This run uses the ASAP7 PDK with modified .lib files. The gates' delay, capacitance and power values were changed, so the results differ from those of the original ASAP7. The other PDK files (.lef, .gds, wire RC) are unchanged.

$ cat src/rtl/branch_eta.sv
// DEPTH-stage valid/ready branch pipeline with add/subtract feedback and P/Q output streams.
// Optional saturating stage-1 arithmetic is enabled by defining BRANCH_ETA_SAT_EN.
module branch_eta #(
  parameter int WIDTH = 16,
  parameter int DEPTH = 3,
  parameter int SHIFT = 3
) (
  input  logic             clk,
  input  logic             rst,
  input  logic             flush,
  input  logic             mode,
  input  logic             in_valid,
  output logic             in_ready,
  input  logic [WIDTH-1:0] in_data,
  output logic             out_valid,
  input  logic             out_ready,
  output logic [WIDTH-1:0] out_p,
  output logic [WIDTH-1:0] out_q
);

  logic [WIDTH-1:0] s_q [DEPTH];
  logic [WIDTH-1:0] s_d [DEPTH];
  logic [DEPTH-1:0] v_q;
  logic [DEPTH-1:0] v_d;

  logic             adv;
  logic [WIDTH-1:0] fb;
  logic [WIDTH-1:0] din;
  logic [WIDTH-1:0] arith;

  assign fb  = v_q[DEPTH-1] ? (s_q[DEPTH-1] >> SHIFT) : '0;
  assign adv = (!v_q[DEPTH-1] || out_ready) && !flush;
  assign din = in_valid ? in_data : '0;

`ifdef BRANCH_ETA_SAT_EN
  logic [WIDTH:0] sum_ext;
  logic           borrow;
  assign sum_ext = {1'b0, s_q[0]} + {1'b0, fb};
  assign borrow  = s_q[0] < fb;
  // Clamp on carry-out (add) or borrow (subtract) instead of wrapping.
  assign arith = mode ? (borrow ? '0 : s_q[0] - fb)
                      : (sum_ext[WIDTH] ? '1 : sum_ext[WIDTH-1:0]);
`else
  assign arith = mode ? s_q[0] - fb : s_q[0] + fb;
`endif

  // Global enable: every stage moves together, so bubbles are preserved.
  always_comb begin
    s_d = s_q;
    v_d = v_q;
    if (flush) begin
      for (int i = 0; i < DEPTH; i++) s_d[i] = '0;
      v_d = '0;
    end else if (adv) begin
      s_d[0] = din;
      v_d[0] = in_valid;
      s_d[1] = arith;
      v_d[1] = v_q[0];
      for (int k = 2; k <= DEPTH - 2; k++) begin
        s_d[k] = s_q[k-1];
        v_d[k] = v_q[k-1];
      end
      s_d[DEPTH-1] = s_q[DEPTH-2] ^ din;
      v_d[DEPTH-1] = v_q[DEPTH-2];
    end
  end

  always_ff @(posedge clk or posedge rst) begin
    if (rst) begin
      s_q <= '{default: '0};
      v_q <= '0;
    end else begin
      s_q <= s_d;
      v_q <= v_d;
    end
  end

  assign in_ready  = adv;
  assign out_valid = v_q[DEPTH-1];
  assign out_p     = s_q[DEPTH-2] | fb;
  assign out_q     = s_q[0] ^ s_q[DEPTH-1];

endmodule

$ cat config.mk
export PLATFORM = asap7
export DESIGN_NAME = branch_eta
export DESIGN_NICKNAME = d
export VERILOG_FILES = /design/src/rtl/branch_eta.sv
export SDC_FILE = /design/constraint.sdc
export NUM_CORES = 1
export LEC_CHECK = 0
export BC_NLDM_LIB_FILES = /design/modified/asap7sc7p5t_AO_RVT_FF_nldm_211120.lib /design/modified/asap7sc7p5t_INVBUF_RVT_FF_nldm_220122.lib /design/modified/asap7sc7p5t_OA_RVT_FF_nldm_211120.lib /design/modified/asap7sc7p5t_SIMPLE_RVT_FF_nldm_211120.lib /design/modified/asap7sc7p5t_SEQ_RVT_FF_nldm_220123.lib
export BUFFER_PORTS_ARGS = -buffer_cell BUFx4_ASAP7_75t_R
export CORE_MARGIN = 1
export CORE_UTILIZATION = 45
export CORNER = BC
export CTS_CLUSTER_SIZE = 12
export DETAILED_ROUTE_END_ITERATION = 16
export PLACE_DENSITY = 0.72
export RECOVER_POWER = 25
export SLEW_MARGIN = 20
export SYNTH_ARGS = -nofsm -noshare
export SYNTH_HDL_FRONTEND = slang
export SYNTH_SLANG_ARGS = --single-unit
$ cat constraint.sdc
# times in ps, capacitances in fF
create_clock -name clk -period 560 [get_ports clk]
set_input_delay 112 -clock clk [delete_from_list [all_inputs] [get_ports clk]]
set_output_delay 112 -clock clk [all_outputs]
set_load 0.5 [all_outputs]
$ cat asap7_excerpts/config.mk
# Some lines of asap7/config.mk
# A value set with ?= is a default, which the design's own settings replace.
export DONT_USE_CELLS          = *x1p*_ASAP7* *xp*_ASAP7*
export DONT_USE_CELLS          += SDF* ICG*
export IO_PLACER_H             ?= M4
export IO_PLACER_V             ?= M5
export PLACE_DENSITY ?= 0.60
export MIN_ROUTING_LAYER       ?= M2
export MIN_CLK_ROUTING_LAYER   ?= M4
export MAX_ROUTING_LAYER       ?= M7
$ cat asap7_excerpts/tech.lef
# Some lines of asap7/lef/asap7_tech_1x_201209.lef
LAYER M2
  TYPE ROUTING ;
  DIRECTION HORIZONTAL ;
  WIDTH 0.018 ;
  PITCH 0.045 0.036 ;
END M2
LAYER M3
  TYPE ROUTING ;
  DIRECTION VERTICAL ;
  PITCH 0.036 ;
  WIDTH 0.018 ;
END M3
LAYER M4
  TYPE ROUTING ;
  DIRECTION HORIZONTAL ;
  PITCH 0.048 ;
  WIDTH 0.024 ;
END M4
LAYER M5
  TYPE ROUTING ;
  DIRECTION VERTICAL ;
  PITCH 0.048 ;
  WIDTH 0.024 ;
END M5
LAYER M6
  TYPE ROUTING ;
  DIRECTION HORIZONTAL ;
  PITCH 0.064 ;
  WIDTH 0.032 ;
END M6
LAYER M7
  TYPE ROUTING ;
  DIRECTION VERTICAL ;
  PITCH 0.064 ;
  WIDTH 0.032 ;
  TYPE ROUTING ;
  DIRECTION VERTICAL ;
END M7
# Some lines of asap7/lef/asap7sc7p5t_28_R_1x_220121a.lef
SITE asap7sc7p5t
  CLASS CORE ;
  SIZE 0.054 BY 0.270 ;
END asap7sc7p5t
$ cat asap7_excerpts/setRC.tcl
# Some lines of asap7/setRC.tcl
# kohm/um and fF/um, for estimates until the routed wires are extracted.
set_layer_rc -layer M2 -resistance 4.62311E-02 -capacitance 1.84542E-01
set_layer_rc -layer M3 -resistance 3.63251E-02 -capacitance 1.53955E-01
set_layer_rc -layer M4 -resistance 2.03083E-02 -capacitance 1.89434E-01
set_layer_rc -layer M5 -resistance 1.93005E-02 -capacitance 1.71593E-01
set_layer_rc -layer M6 -resistance 1.18619E-02 -capacitance 1.76146E-01
set_layer_rc -layer M7 -resistance 1.25311E-02 -capacitance 1.47030E-01
set_wire_rc -signal -resistance 3.23151E-02 -capacitance 1.73323E-01
set_wire_rc -clock -resistance 5.13971E-02 -capacitance 1.44549E-01
$ cat asap7_excerpts/modified/cells.lib
/* Modified .lib (not the original ASAP7 values) */
/* Excerpt of the modified library that the flow read. Cells: for some kinds of gate, the type with
   the most instances after synthesis (run 1). Some cells of the worst setup path after layout (run
   1) are included. Some of that path's arcs have their delay table, with only the index points near
   the path's slews and loads. Where several tables fit an arc's edges, the slowest sets its delay;
   tables that set no delay on this path are left out. The other tables are samples, cut to their
   first index points. Units and nominal conditions, the same in each file, are given once.
   Everything else is left out. */
/* /design/modified/asap7sc7p5t_AO_RVT_FF_nldm_211120.lib (modified) */
library (asap7sc7p5t_AO_RVT_FF_nldm_211120) {
  delay_model : table_lookup;
  capacitive_load_unit (1,ff);
  leakage_power_unit : "1pW";
  time_unit : "1ps";
  voltage_unit : "1V";
  nom_voltage : 0.77;
  lu_table_template (delay_template_7x7_x1) {
    variable_1 : input_net_transition;
    variable_2 : total_output_net_capacitance;
  }
  cell (AO221x2_ASAP7_75t_R) {
    area : 0.16038;
    pin (Y) {
      direction : output;
      function : "(A1 * A2) + (B1 * B2) + (C)";
      timing () {
        related_pin : "C";
        timing_sense : positive_unate;
        timing_type : combinational;
        when : "(A1 * !A2 * B1 * !B2)";
        cell_fall (delay_template_7x7_x1) {
          index_1 ("10, 20, 40");
          index_2 ("1.44, 2.88, 5.76");
          values ( \
            "18.7171, 20.7817, 24.103", \
            "20.2968, 22.3619, 25.6852", \
            "23.3687, 25.4774, 28.8144" \
          );
        }
      }
    }
    pin (A1) {
      direction : input;
      capacitance : 0.482028;
    }
    pin (A2) {
      direction : input;
      capacitance : 0.450275;
    }
    pin (B1) {
      direction : input;
      capacitance : 0.524979;
    }
    pin (B2) {
      direction : input;
      capacitance : 0.494161;
    }
    pin (C) {
      direction : input;
      capacitance : 0.491278;
    }
  }
  cell (AO32x1_ASAP7_75t_R) {
    area : 0.11664;
    leakage_power () {
      value : 61.5975;
    }
    pin (Y) {
      direction : output;
      function : "(A1 * A2 * A3) + (B1 * B2)";
    }
    pin (A1) {
      direction : input;
      capacitance : 0.511458;
    }
    pin (A2) {
      direction : input;
      capacitance : 0.432158;
    }
    pin (A3) {
      direction : input;
      capacitance : 0.476052;
    }
    pin (B1) {
      direction : input;
      capacitance : 0.447036;
    }
    pin (B2) {
      direction : input;
      capacitance : 0.407642;
    }
  }
}
/* /design/modified/asap7sc7p5t_INVBUF_RVT_FF_nldm_220122.lib (modified) */
library (asap7sc7p5t_INVBUF_RVT_FF_nldm_211120) {
  lu_table_template (delay_template_7x7_x1) {
    variable_1 : input_net_transition;
    variable_2 : total_output_net_capacitance;
  }
  cell (BUFx2_ASAP7_75t_R) {
    area : 0.0729;
    leakage_power () {
      value : 81.7599;
    }
    pin (Y) {
      direction : output;
      function : "A";
      timing () {
        related_pin : "A";
        timing_sense : positive_unate;
        timing_type : combinational;
        cell_rise (delay_template_7x7_x1) {
          index_1 ("5, 10, 20");
          index_2 ("1.44, 2.88, 5.76");
          values ( \
            "9.88141, 11.6623, 14.8201", \
            "11.0687, 12.8451, 16.0048", \
            "13.1729, 14.9382, 18.0899" \
          );
        }
      }
    }
    pin (A) {
      direction : input;
      capacitance : 0.796318;
    }
  }
  cell (INVx1_ASAP7_75t_R) {
    area : 0.04374;
    leakage_power () {
      value : 39.7918;
    }
    pin (Y) {
      direction : output;
      function : "!A";
      timing () {
        related_pin : "A";
        timing_sense : negative_unate;
        timing_type : combinational;
        cell_rise (delay_template_7x7_x1) {
          index_1 ("5, 10");
          index_2 ("0.72, 1.44");
          values ( \
            "3.75808, 5.18704", \
            "4.82754, 6.40386" \
          );
        }
      }
    }
    pin (A) {
      direction : input;
      capacitance : 0.827296;
    }
  }
}
/* /design/modified/asap7sc7p5t_OA_RVT_FF_nldm_211120.lib (modified) */
library (asap7sc7p5t_OA_RVT_FF_nldm_211120) {
  lu_table_template (delay_template_7x7_x1) {
    variable_1 : input_net_transition;
    variable_2 : total_output_net_capacitance;
  }
  power_lut_template (power_template_7x7_x1) {
    variable_1 : input_transition_time;
    variable_2 : total_output_net_capacitance;
  }
  cell (OA31x2_ASAP7_75t_R) {
    area : 0.2187;
    pin (Y) {
      direction : output;
      function : "(A1 * B1) + (A2 * B1) + (A3 * B1)";
      timing () {
        related_pin : "A2";
        timing_sense : positive_unate;
        timing_type : combinational;
        cell_fall (delay_template_7x7_x1) {
          index_1 ("10, 20");
          index_2 ("1.44, 2.88, 5.76");
          values ( \
            "20.9251, 23.8503, 28.7022", \
            "23.396, 26.3349, 31.1756" \
          );
        }
      }
    }
    pin (A1) {
      direction : input;
      capacitance : 1.27969;
    }
    pin (A2) {
      direction : input;
      capacitance : 1.28533;
    }
    pin (A3) {
      direction : input;
      capacitance : 1.51788;
    }
    pin (B1) {
      direction : input;
      capacitance : 0.728575;
    }
  }
  cell (OAI22x1_ASAP7_75t_R) {
    area : 0.1458;
    leakage_power () {
      value : 106.869;
    }
    pin (Y) {
      direction : output;
      function : "(!A1 * !A2) + (!B1 * !B2)";
      internal_power () {
        related_pin : "B2";
        when : "(!A1 * A2 * !B1)";
        rise_power (power_template_7x7_x1) {
          index_1 ("5, 10, 20");
          index_2 ("0.72, 1.44, 2.88");
          values ( \
            "0.781343, 0.783417, 0.788395", \
            "0.767954, 0.768594, 0.777339", \
            "0.765537, 0.76709, 0.763614" \
          );
        }
      }
    }
    pin (A1) {
      direction : input;
      capacitance : 1.56891;
    }
    pin (A2) {
      direction : input;
      capacitance : 1.7491;
    }
    pin (B1) {
      direction : input;
      capacitance : 1.44675;
    }
    pin (B2) {
      direction : input;
      capacitance : 1.63653;
    }
  }
}
/* /design/modified/asap7sc7p5t_SIMPLE_RVT_FF_nldm_211120.lib (modified) */
library (asap7sc7p5t_SIMPLE_RVT_FF_nldm_250407) {
  lu_table_template (delay_template_7x7) {
    variable_1 : input_net_transition;
    variable_2 : total_output_net_capacitance;
  }
  power_lut_template (power_template_7x7) {
    variable_1 : input_transition_time;
    variable_2 : total_output_net_capacitance;
  }
  cell (AND2x2_ASAP7_75t_R) {
    area : 0.08748;
    cell_leakage_power : 95.0451;
    leakage_power () {
      value : 95.0451;
    }
    pin (Y) {
      direction : output;
      function : "(A * B)";
    }
    pin (A) {
      direction : input;
      capacitance : 0.746496;
    }
    pin (B) {
      direction : input;
      capacitance : 0.761655;
    }
  }
  cell (AND4x1_ASAP7_75t_R) {
    area : 0.10206;
    pin (Y) {
      direction : output;
      function : "(A * B * C * D)";
      timing () {
        related_pin : "B";
        timing_sense : positive_unate;
        timing_type : combinational;
        cell_fall (delay_template_7x7) {
          index_1 ("20, 40");
          index_2 ("0.72, 1.44, 2.88");
          values ( \
            "19.3833, 21.8788, 26.3533", \
            "24.0133, 26.5941, 31.1559" \
          );
        }
      }
    }
    pin (A) {
      direction : input;
      capacitance : 0.868019;
    }
    pin (B) {
      direction : input;
      capacitance : 0.810294;
    }
    pin (C) {
      direction : input;
      capacitance : 0.807987;
    }
    pin (D) {
      direction : input;
      capacitance : 0.831674;
    }
  }
  cell (MAJx2_ASAP7_75t_R) {
    area : 0.13122;
    cell_leakage_power : 117.821;
    leakage_power () {
      value : 117.821;
    }
    pin (Y) {
      direction : output;
      function : "(A * B) + (A * C) + (B * C)";
      timing () {
        related_pin : "A";
        timing_sense : positive_unate;
        timing_type : combinational;
        cell_rise (delay_template_7x7) {
          index_1 ("5, 10");
          index_2 ("1.44, 2.88");
          values ( \
            "12.7268, 14.6958", \
            "13.8329, 15.7989" \
          );
        }
      }
    }
    pin (A) {
      direction : input;
      capacitance : 0.600681;
    }
    pin (B) {
      direction : input;
      capacitance : 1.13814;
    }
    pin (C) {
      direction : input;
      capacitance : 0.980125;
    }
  }
  cell (NAND2x1_ASAP7_75t_R) {
    area : 0.08748;
    cell_leakage_power : 93.4692;
    leakage_power () {
      value : 93.4692;
    }
    pin (Y) {
      direction : output;
      function : "(!A) + (!B)";
      timing () {
        related_pin : "A";
        timing_sense : negative_unate;
        timing_type : combinational;
        cell_rise (delay_template_7x7) {
          index_1 ("5, 10, 20");
          index_2 ("0.72, 1.44, 2.88");
          values ( \
            "5.9713, 7.51304, 10.51", \
            "7.23336, 8.78431, 11.8016", \
            "9.46661, 11.312, 14.4483" \
          );
        }
      }
    }
    pin (A) {
      direction : input;
      capacitance : 1.31636;
    }
    pin (B) {
      direction : input;
      capacitance : 1.31827;
    }
  }
  cell (NOR2x1_ASAP7_75t_R) {
    area : 0.08748;
    cell_leakage_power : 61.011;
    leakage_power () {
      value : 61.011;
    }
    pin (Y) {
      direction : output;
      function : "(!A * !B)";
      timing () {
        related_pin : "A";
        timing_sense : negative_unate;
        timing_type : combinational;
        cell_fall (delay_template_7x7) {
          index_1 ("20, 40");
          index_2 ("1.44, 2.88, 5.76");
          values ( \
            "9.26749, 11.9876, 16.8323", \
            "11.9761, 15.5111, 21.2769" \
          );
        }
      }
    }
    pin (A) {
      direction : input;
      capacitance : 1.25286;
    }
    pin (B) {
      direction : input;
      capacitance : 1.26982;
    }
  }
  cell (OR2x2_ASAP7_75t_R) {
    area : 0.08748;
    cell_leakage_power : 128.159;
    leakage_power () {
      value : 128.159;
    }
    pin (Y) {
      direction : output;
      function : "(A) + (B)";
      timing () {
        related_pin : "A";
        timing_sense : positive_unate;
        timing_type : combinational;
        cell_rise (delay_template_7x7) {
          index_1 ("5, 10");
          index_2 ("1.44, 2.88");
          values ( \
            "10.2843, 11.9801", \
            "11.408, 13.0994" \
          );
        }
      }
    }
    pin (A) {
      direction : input;
      capacitance : 0.568378;
    }
    pin (B) {
      direction : input;
      capacitance : 0.566322;
    }
  }
  cell (TIEHIx1_ASAP7_75t_R) {
    area : 0.04374;
    cell_leakage_power : 1.06376;
    leakage_power () {
      value : 1.06376;
    }
    pin (H) {
      direction : output;
      function : "1";
    }
  }
  cell (XNOR2x2_ASAP7_75t_R) {
    area : 0.16038;
    cell_leakage_power : 123.492;
    leakage_power () {
      value : 123.492;
    }
    pin (Y) {
      direction : output;
      function : "(A * B) + (!A * !B)";
      timing () {
        related_pin : "A";
        timing_sense : non_unate;
        timing_type : combinational;
        cell_rise (delay_template_7x7) {
          index_1 ("5, 10, 20");
          index_2 ("1.44, 2.88, 5.76");
          values ( \
            "17.2103, 19.0922, 22.471", \
            "18.1693, 20.0557, 23.4311", \
            "19.8477, 21.7317, 25.1158" \
          );
        }
      }
      internal_power () {
        related_pin : "B";
        rise_power (power_template_7x7) {
          index_1 ("5, 10, 20");
          index_2 ("1.44, 2.88");
          values ( \
            "1.38376, 1.4056", \
            "1.37054, 1.39107", \
            "1.36253, 1.38347" \
          );
        }
      }
    }
    pin (A) {
      direction : input;
      capacitance : 1.19046;
    }
    pin (B) {
      direction : input;
      capacitance : 1.11577;
    }
  }
}
/* /design/modified/asap7sc7p5t_SEQ_RVT_FF_nldm_220123.lib (modified) */
library (asap7sc7p5t_SEQ_RVT_FF_nldm_220123) {
  lu_table_template (delay_template_7x7) {
    variable_1 : input_net_transition;
    variable_2 : total_output_net_capacitance;
  }
  power_lut_template (passive_power_template_7x1) {
    variable_1 : input_transition_time;
  }
  cell (DFFASRHQNx1_ASAP7_75t_R) {
    area : 0.37908;
    leakage_power () {
      value : 219.272;
    }
    pin (QN) {
      direction : output;
      function : "IQN";
      timing () {
        related_pin : "CLK";
        timing_sense : non_unate;
        timing_type : rising_edge;
        cell_rise (delay_template_7x7) {
          index_1 ("5, 10, 20, 40");
          index_2 ("5.76, 11.52, 23.04");
          values ( \
            "38.0687, 49.2636, 70.1964", \
            "39.1064, 50.3264, 71.2144", \
            "40.9497, 52.1655, 73.0538", \
            "43.6204, 54.8317, 75.733" \
          );
        }
      }
    }
    pin (CLK) {
      direction : input;
      capacitance : 0.523278;
      internal_power () {
        when : "(!D * !RESETN * !SETN * !QN)";
        rise_power (passive_power_template_7x1) {
          index_1 ("5, 10, 20");
          values ( \
            "0.47499, 0.468117, 0.46146" \
          );
        }
      }
    }
    pin (D) {
      direction : input;
      capacitance : 0.648366;
    }
    pin (RESETN) {
      direction : input;
      capacitance : 0.835025;
    }
    pin (SETN) {
      direction : input;
      capacitance : 1.21104;
    }
    ff (IQN,IQNN) {
      clear : "!SETN";
      clocked_on : "CLK";
      next_state : "!D";
      preset : "!RESETN";
    }
  }
}
(results with the modified .lib)
=== Use of the excerpt's cells after synthesis (run 1) ===
{| class="wikitable"
|+ Cells by type
! library cell !! number !! total area (um2)
|-
| DFFASRHQNx1 || 51 || 19.333
|-
| OAI22x1 || 34 || 4.957
|-
| XNOR2x2 || 33 || 5.293
|-
| NAND2x1 || 29 || 2.537
|-
| BUFx2 || 24 || 1.750
|-
| NOR2x1 || 23 || 2.012
|-
| INVx1 || 23 || 1.006
|-
| OR2x2 || 21 || 1.837
|-
| AND2x2 || 18 || 1.575
|-
| AO32x1 || 12 || 1.400
|-
| AND4x1 || 7 || 0.714
|-
| MAJx2 || 4 || 0.525
|-
| AO221x2 || 2 || 0.321
|-
| OA31x2 || 1 || 0.219
|-
| TIEHIx1 || 1 || 0.044
|-
| other types (32) || 152 || 20.062
|-
| all cells || 435 || 63.583
|}

=== Slew, load and delay along the final worst setup path (run 1) ===
Loads are pin plus wire capacitance. Wire resistance can move a delay away from a plain table lookup.

* Path type: register -> register
* Clock arrival at the launching flip-flop: 34.9 ps

{| class="wikitable"
|+ Arcs
! library cell !! arc !! edges !! input wire delay (ps) !! slew at the input (ps) !! load (fF) !! arc delay (ps)
|-
| DFFASRHQNx1 || CLK to QN || rise to rise || 0.0 || 16.8 || 15.36 || 56.6
|-
| AND4x1 || A to Y || rise to rise || 3.3 || 72.0 || 18.60 || 102.1
|-
| OA211x2 || A2 to Y || rise to rise || 1.7 || 151.7 || 2.96 || 48.6
|-
| NOR2x1 || A to Y || rise to fall || 0.2 || 20.4 || 4.33 || 14.3
|-
| AND4x1 || B to Y || fall to fall || 0.1 || 20.5 || 1.47 || 22.0
|-
| OA31x2 || A2 to Y || fall to fall || 0.2 || 12.9 || 4.22 || 26.4
|-
| OA21x2 || A1 to Y || fall to fall || 0.8 || 20.6 || 6.12 || 31.4
|-
| OA211x2 || A2 to Y || fall to fall || 0.8 || 23.7 || 0.65 || 30.3
|-
| AO221x2 || C to Y || fall to fall || 0.1 || 10.6 || 0.73 || 17.8
|}

* Arrival: 391.7 ps
* Data required time: 592.0 ps
* Slack: 200.3 ps

(results with the modified .lib)
==> flow_summary_export.csv, run 1 <==
group,metric,value,unit
status,status,"finished clean",
critical_path,ff2ff_path_depth,8,
detailed_routing,ant_nets,0,
critical_path,rrSetupSlack,200,ps
floorplanning,io_pins,56,
timing,slew_viol_final,0,
timing,setup_violations,0,
global_route,overflow,0,
critical_path,regToRegStartpoint,"s_q[3]",
final_layout,ff_latch_area,19.3,µm²
min_path,hp-start,"v_q[1]",
final_layout,multi_input_area,39.9,µm²
pwr,power_frac_clock,17.9,%
synthesis,ys_types,47,
global_route,grt_max_degree,40,
floorplanning,placementRows,43,
synthesis,yosysTopAreaCellShare,30.4,%
placed_design,place_hpwl,1.00,mm
final_layout,final_nets,540,
detailed_routing,drc,0,
cts,cts_tree,"done",
placed_design,placed_cell_area,71.4,µm²
cts,cts_setup_buffers,0,
detailed_routing,drt-pass1-iter-count,4,
global_route,grt_pass1_wl,2.20,mm
synthesis,ys.flop_type,"DFFASRHQNx1",
final_layout,diodes,0,
cts,clk_pin_slew,17,ps
global_route,grt_usage,8.77,%
detailed_routing,vias_per_cell,7.46,
pwr,worst_ir_drop_vdd,0.00173,V
global_route,grt_pass1_vias,4297,
pwr,p_per_area,6860,nW/µm²
floorplanning,die_y,13.9,µm
timing,rsz0062_at_grt,"no",
timing,finalClockSkew,2.56,ps
cts,root_buffer,"BUFx4",
pwr,pwr-share-seq,36.9,%
cts,cts-resized-gates,0,
timing,whs,28.7,ps
critical_path,r2r-end,"s_q[27]",
floorplanning,fp.dieArea,193,µm²
cts,htree_levels,2,
cts,clock-sinks,51,
timing,period_share,64.2,%
critical_path,cp_max_fo,17,
cts,holdBufCountCts,0,
detailed_routing,wl_m2,510,µm
cts,cts_made_buffers,5,
critical_path,endpoint_kind,"register",
final_layout,drive_above_1_share,39.1,%
detailed_routing,wl_per_cell,2.23,µm
pwr,p_sw_share,33.1,%
detailed_routing,drt_wl_total,1.35,mm
critical_path,critPathArrivalTime,392,ps
timing,setup_tns,0,ps
critical_path,critPathLaunchType,"register",
pwr,power,493,µW
critical_path,crit_required,592,ps
floorplanning,die_x,13.9,µm
timing,finalHoldViolations,0,
synthesis,yosys.area.top_type,"DFFASRHQNx1",
synthesis,avgSynthCellArea,0.146,µm²
critical_path,crit_end,"s_q[27]",
synthesis,yosysWarnings,1,
synthesis,ys_top_cells_by_area,"DFFASRHQNx1 30%, XNOR2x2 8.3%, OAI22x1 7.8%",
synthesis,syn_inst,435,
flow_run,drv_cap,0,
placed_design,place_ws,177,ps
pwr,p_leak,0.0389,µW
placed_design,io_buffers,55,
floorplanning,initial_core_util,46.3,%
min_path,hp-class,"register to register",
synthesis,synth.most_common_cell,"DFFASRHQNx1",
final_layout,final_cell_area,71.8,µm²
timing,period_minus_slack,360,ps
pwr,power_frac_comb,45.1,%
final_layout,nFillCells,705,
detailed_routing,wl_m3,687,µm
floorplanning,fp.coreArea,137,µm²
synthesis,async_flop_share,100,%
timing,worst_pin_slew,152,ps
pwr,p_int,330,µW
synthesis,yosysSeqAreaShare,30.4,%
cts,clockBufferDepth,2,
critical_path,worst-setup-path-type,"register to register",
final_layout,area_growth,12.9,%
synthesis,syn_area,63.6,µm²
detailed_routing,vias,4501,
detailed_routing,first_iter_violations,137,
cts,clk_latency,36,ps
critical_path,worstSetupStartpoint,"s_q[3]",
placed_design,place_congestion,0.552,
synthesis,ys_ff_latch,51,
pwr,power.switching,163,µW
timing,slew_headroom,52.6,%
synthesis,synth_common_cells,"51 x DFFASRHQNx1, 34 x OAI22x1, 33 x XNOR2x2",
timing,fmax,2780,MHz
timing,fin_ws,200,ps
detailed_routing,wl_m4,114,µm
-- kinds of logic after synthesis --
kind of cell               count (synthesis)  share of synthesized area (%)
and+or+nand+nor                          134                           20.7
AOI/OAI and AO/OA                        127                           26.5
buffers and inverters                     60                           6.72
xor gates and xnor gates                  56                           14.2
DFF                                       51                           30.4
adders and majority gates                  6                           1.47
other                                      1                         0.0688
-- worst max-delay path: stages (launching register included) --
cell	delay, ps
DFFASRHQNx1	57
AND4x1	102
OA211x2	49
NOR2x1	14
AND4x1	22
OA31x2	26
OA21x2	31
OA211x2	30
AO221x2	18
-- state kept, by name, indices dropped and copies added (netlist names) --
| register | cells |
|---|---|
| s_q | 48 |
| v_q | 3 |
-- layer usage --
metal  GRT usage (%)  part of all wire, %  vias up
M7                 0                    0        -
M6                 0                    0        0
M5              2.16                  2.5        0
M4              2.24                  8.5       48
M3              18.4                   51      268
M2              19.8                   38     2542
M1                 -                    -     1643
-- cells in the final DEF, fill, tap and decap left out, types with 8 or more instances in the layout --
master | synthesis | routed
TIEHIx1 | 1 | 51
DFFASRHQNx1 | 51 | 51
OA211x2 | 8 | 8
XNOR2x2 | 33 | 33
OR4x1 | 8 | 8
NOR2x1 | 23 | 23
INVx1 | 23 | 23
BUFx4 | 0 | 60
OR3x1 | 12 | 12
AO21x1 | 12 | 12
OR2x2 | 21 | 21
AND2x2 | 18 | 18
NAND2x1 | 29 | 29
OAI22x1 | 34 | 34
AO32x1 | 12 | 12
AOI21x1 | 8 | 8
XOR2x2 | 21 | 21
OAI21x1 | 21 | 21
-- cell type report --
class	instances	share of cell area (%)
Sequential cell	51	26.9
Multi-Input combinational cell	323	55.6
Tap cell	86	3.49
Inverter	24	1.48
Tie cell	51	3.11
Clock buffer	7	0.914
Clock inverter	1	0.0812
Timing Repair Buffer	60	8.39
-- stage by stage --
stage | cells | utilization, %
final | 603 | 52.3
after global routing | 603 | 52.3
after CTS | 603 | 52.5
after detailed placement | 595 | 52.0
after global placement | 593 | 51.7
after floorplan | 485 | -
-- worst min-delay path by stage --
stage / endpoint / slack, ps / cells past startpoint
final: v_q[2] / 29 / 1
after global routing: v_q[2] / 30 / 1
after CTS: v_q[2] / 29 / 1
after global placement: v_q[2] / 28 / 1
after floorplan: v_q[2] / 27 / 1
after detailed placement: v_q[2] / 29 / 1
-- power by group through the flow --
stage / registers, µW / logic, µW / clock network [µW]
2_1_floorplan: 173 / 192 / 0
3_3_place_gp: 185 / 220 / 0
3_5_place_dp: 185 / 223 / 0
4_1_cts: 182 / 224 / 89.9
5_1_grt: 183 / 230 / 94.2
6_report: 182 / 222 / 88.4
No activity file was read; power rests on OpenSTA's default activity.
==> run 2, diff against run 1 <==
--- a/config.mk
+++ b/config.mk
@@ -12,7 +12,7 @@
 export CORNER = BC
 export CTS_CLUSTER_SIZE = 12
 export DETAILED_ROUTE_END_ITERATION = 16
-export PLACE_DENSITY = 0.72
+export PLACE_DENSITY = 0.74
 export RECOVER_POWER = 25
 export SLEW_MARGIN = 20
 export SYNTH_ARGS = -nofsm -noshare
==> constraint.sdc (replaced) <==
# times in ps, capacitances in fF
create_clock -name clk -period 300 [get_ports clk]
set_input_delay 60 -clock clk [delete_from_list [all_inputs] [get_ports clk]]
set_output_delay 60 -clock clk [all_outputs]
set_load 0.5 [all_outputs]
(results with the modified .lib)
==> run 2 against run 1 <==
  * Clock power increased by 130%
  * Die area unchanged
  * Wire length is 1.6% higher
  * Critical path type unchanged
  * Flip-flop and latch count unchanged
  * Register-to-register slack worse by 190 ps
  * Clock skew is 0.60 ps higher
  * Sequential share of layout area fell by 0.72 points
  * Final cell count increased by 3.0%
  * Largest cell class unchanged
  * Total power grew 100%
==> flow_summary_export.csv, run 2 (synthesis gave the netlist of run 1 again) <==
group,metric,value,unit
cts,cts_setup_buffers,0,
floorplanning,fp.dieArea,193,µm²
final_layout,area_growth,16.0,%
timing,period_share,96.4,%
detailed_routing,wl_per_cell,2.20,µm
detailed_routing,drt-pass1-iter-count,3,
cts,cts_tree,"done",
cts,htree_levels,2,
final_layout,diodes,0,
timing,worst_pin_slew,142,ps
timing,finalClockSkew,3.17,ps
final_layout,final_nets,558,
timing,rsz0062_at_grt,"no",
detailed_routing,vias_per_cell,7.37,
floorplanning,fp.coreArea,137,µm²
final_layout,largest_register_ffs,48,
cts,cts_made_buffers,5,
final_layout,final_common_cell,"BUFx4",
floorplanning,io_pins,56,
cts,holdBufCountCts,0,
final_layout,nFillCells,704,
final_layout,utilization,53.7,%
critical_path,critPathLaunchType,"register",
final_layout,ff_latch_area,19.3,µm²
timing,setup_tns,0,ps
critical_path,worst-setup-path-type,"register to register",
pwr,p_leak,0.0412,µW
placed_design,place_hpwl,1.03,mm
critical_path,endpoint_kind,"register",
cts,clk_pin_slew,18,ps
timing,period_minus_slack,289,ps
pwr,power,983,µW
detailed_routing,ant_nets,0,
status,status,"finished clean",
critical_path,critPathArrivalTime,316,ps
timing,finalHoldViolations,0,
detailed_routing,drc,0,
cts,clock-sinks,51,
timing,slew_headroom,55.6,%
timing,slew_viol_final,0,
placed_design,place_ws,-7.74,ps
timing,fmax,3460,MHz
critical_path,ff2ff_path_depth,13,
global_route,overflow,0,
detailed_routing,first_iter_violations,101,
cts,clk_latency,36,ps
global_route,grt_pass1_wl,2.20,mm
placed_design,place_congestion,0.580,
pwr,worst_ir_drop_vdd,0.00545,V
floorplanning,initial_core_util,46.3,%
pwr,p_per_area,13300,nW/µm²
detailed_routing,drt_wl_total,1.37,mm
cts,clockBufferDepth,2,
floorplanning,die_y,13.9,µm
global_route,grt_max_degree,52,
global_route,grt_usage,8.87,%
critical_path,crit_required,327,ps
placed_design,io_buffers,55,
final_layout,top_register,"s_q",
min_path,hp-class,"register to register",
final_layout,drive_above_1_share,41.3,%
final_layout,reg.largest.list,"s_q x48, v_q x3",
flow_run,drv_cap,0,
final_layout,most-common-layout-cells,"60 x BUFx4, 51 x DFFASRHQNx1, 51 x TIEHIx1",
cts,cts-resized-gates,0,
detailed_routing,vias,4577,
cts,root_buffer,"BUFx4",
timing,fin_ws,10.8,ps
global_route,grt_pass1_vias,4399,
timing,setup_violations,0,
critical_path,cp_max_fo,9,
min_path,min_path_cells,1,
final_layout,multi_input_area,40.0,µm²
floorplanning,die_x,13.9,µm
floorplanning,placementRows,43,
==> run 2: worst paths after layout <==
path	from	endpoint	slack, ps
worst max-delay path	s_q[3]	s_q[27]	11
worst min-delay path	v_q[1]	v_q[2]	28
worst max register to register	s_q[3]	s_q[27]	11
worst min register to register	v_q[1]	v_q[2]	28
max in group asynchronous	rst	s_q[6]	201
min in group asynchronous	rst	s_q[44]	69
==> run 2: metal layers <==
metal	vias up	GRT usage, %	share of wire [%]	routed length [µm]
M4	47	2.09	8.8	120
M7	-	0	0	0
M2	2566	20.0	38	514
M5	0	2.72	3.7	51
M6	0	0	0	0
M3	286	18.4	50	682
M1	1678	-	-	-
==> run 2: where the power goes <==
part / total [µW] / internal (µW) / switching (µW)
registers: 331 / 285 / 45.8
logic: 446 / 270 / 176
clock network: 206 / 115 / 90.3
total: 983 / 671 / 312
==> run 2: per-stage QoR <==
stage / cells / hold slack (ps) / instance area, µm²
detailed placement: 613 / 28.3 / 72.9
global route: 621 / 29.7 / 73.8
CTS: 621 / 28.3 / 73.8
floorplan: 485 / 27.0 / 66.5
finish: 621 / 28.4 / 73.8
global placement: 613 / 28.1 / 72.9
==> run 2: critical path, cell delays in order, from the launching register on <==
cell and delay [ps]:
DFFASRHQNx1 51, NOR2x2 10, XNOR2x2 18, NAND2x1 6, FAx1 16, INVx1 9
FAx1 18, NAND2x1 10, OAI21x1 12, AND4x1 35, OA31x2 27, OA21x2 27
OA211x2 27, AO221x2 11
==> run 2: final cells by class <==
cell class	instances	area share, %
Multi-Input combinational cell	323	54.2
Sequential cell	51	26.2
Timing Repair Buffer	78	10.5
Tap cell	86	3.40
Tie cell	51	3.02
Inverter	24	1.44
Clock buffer	7	1.17
Clock inverter	1	0.0791
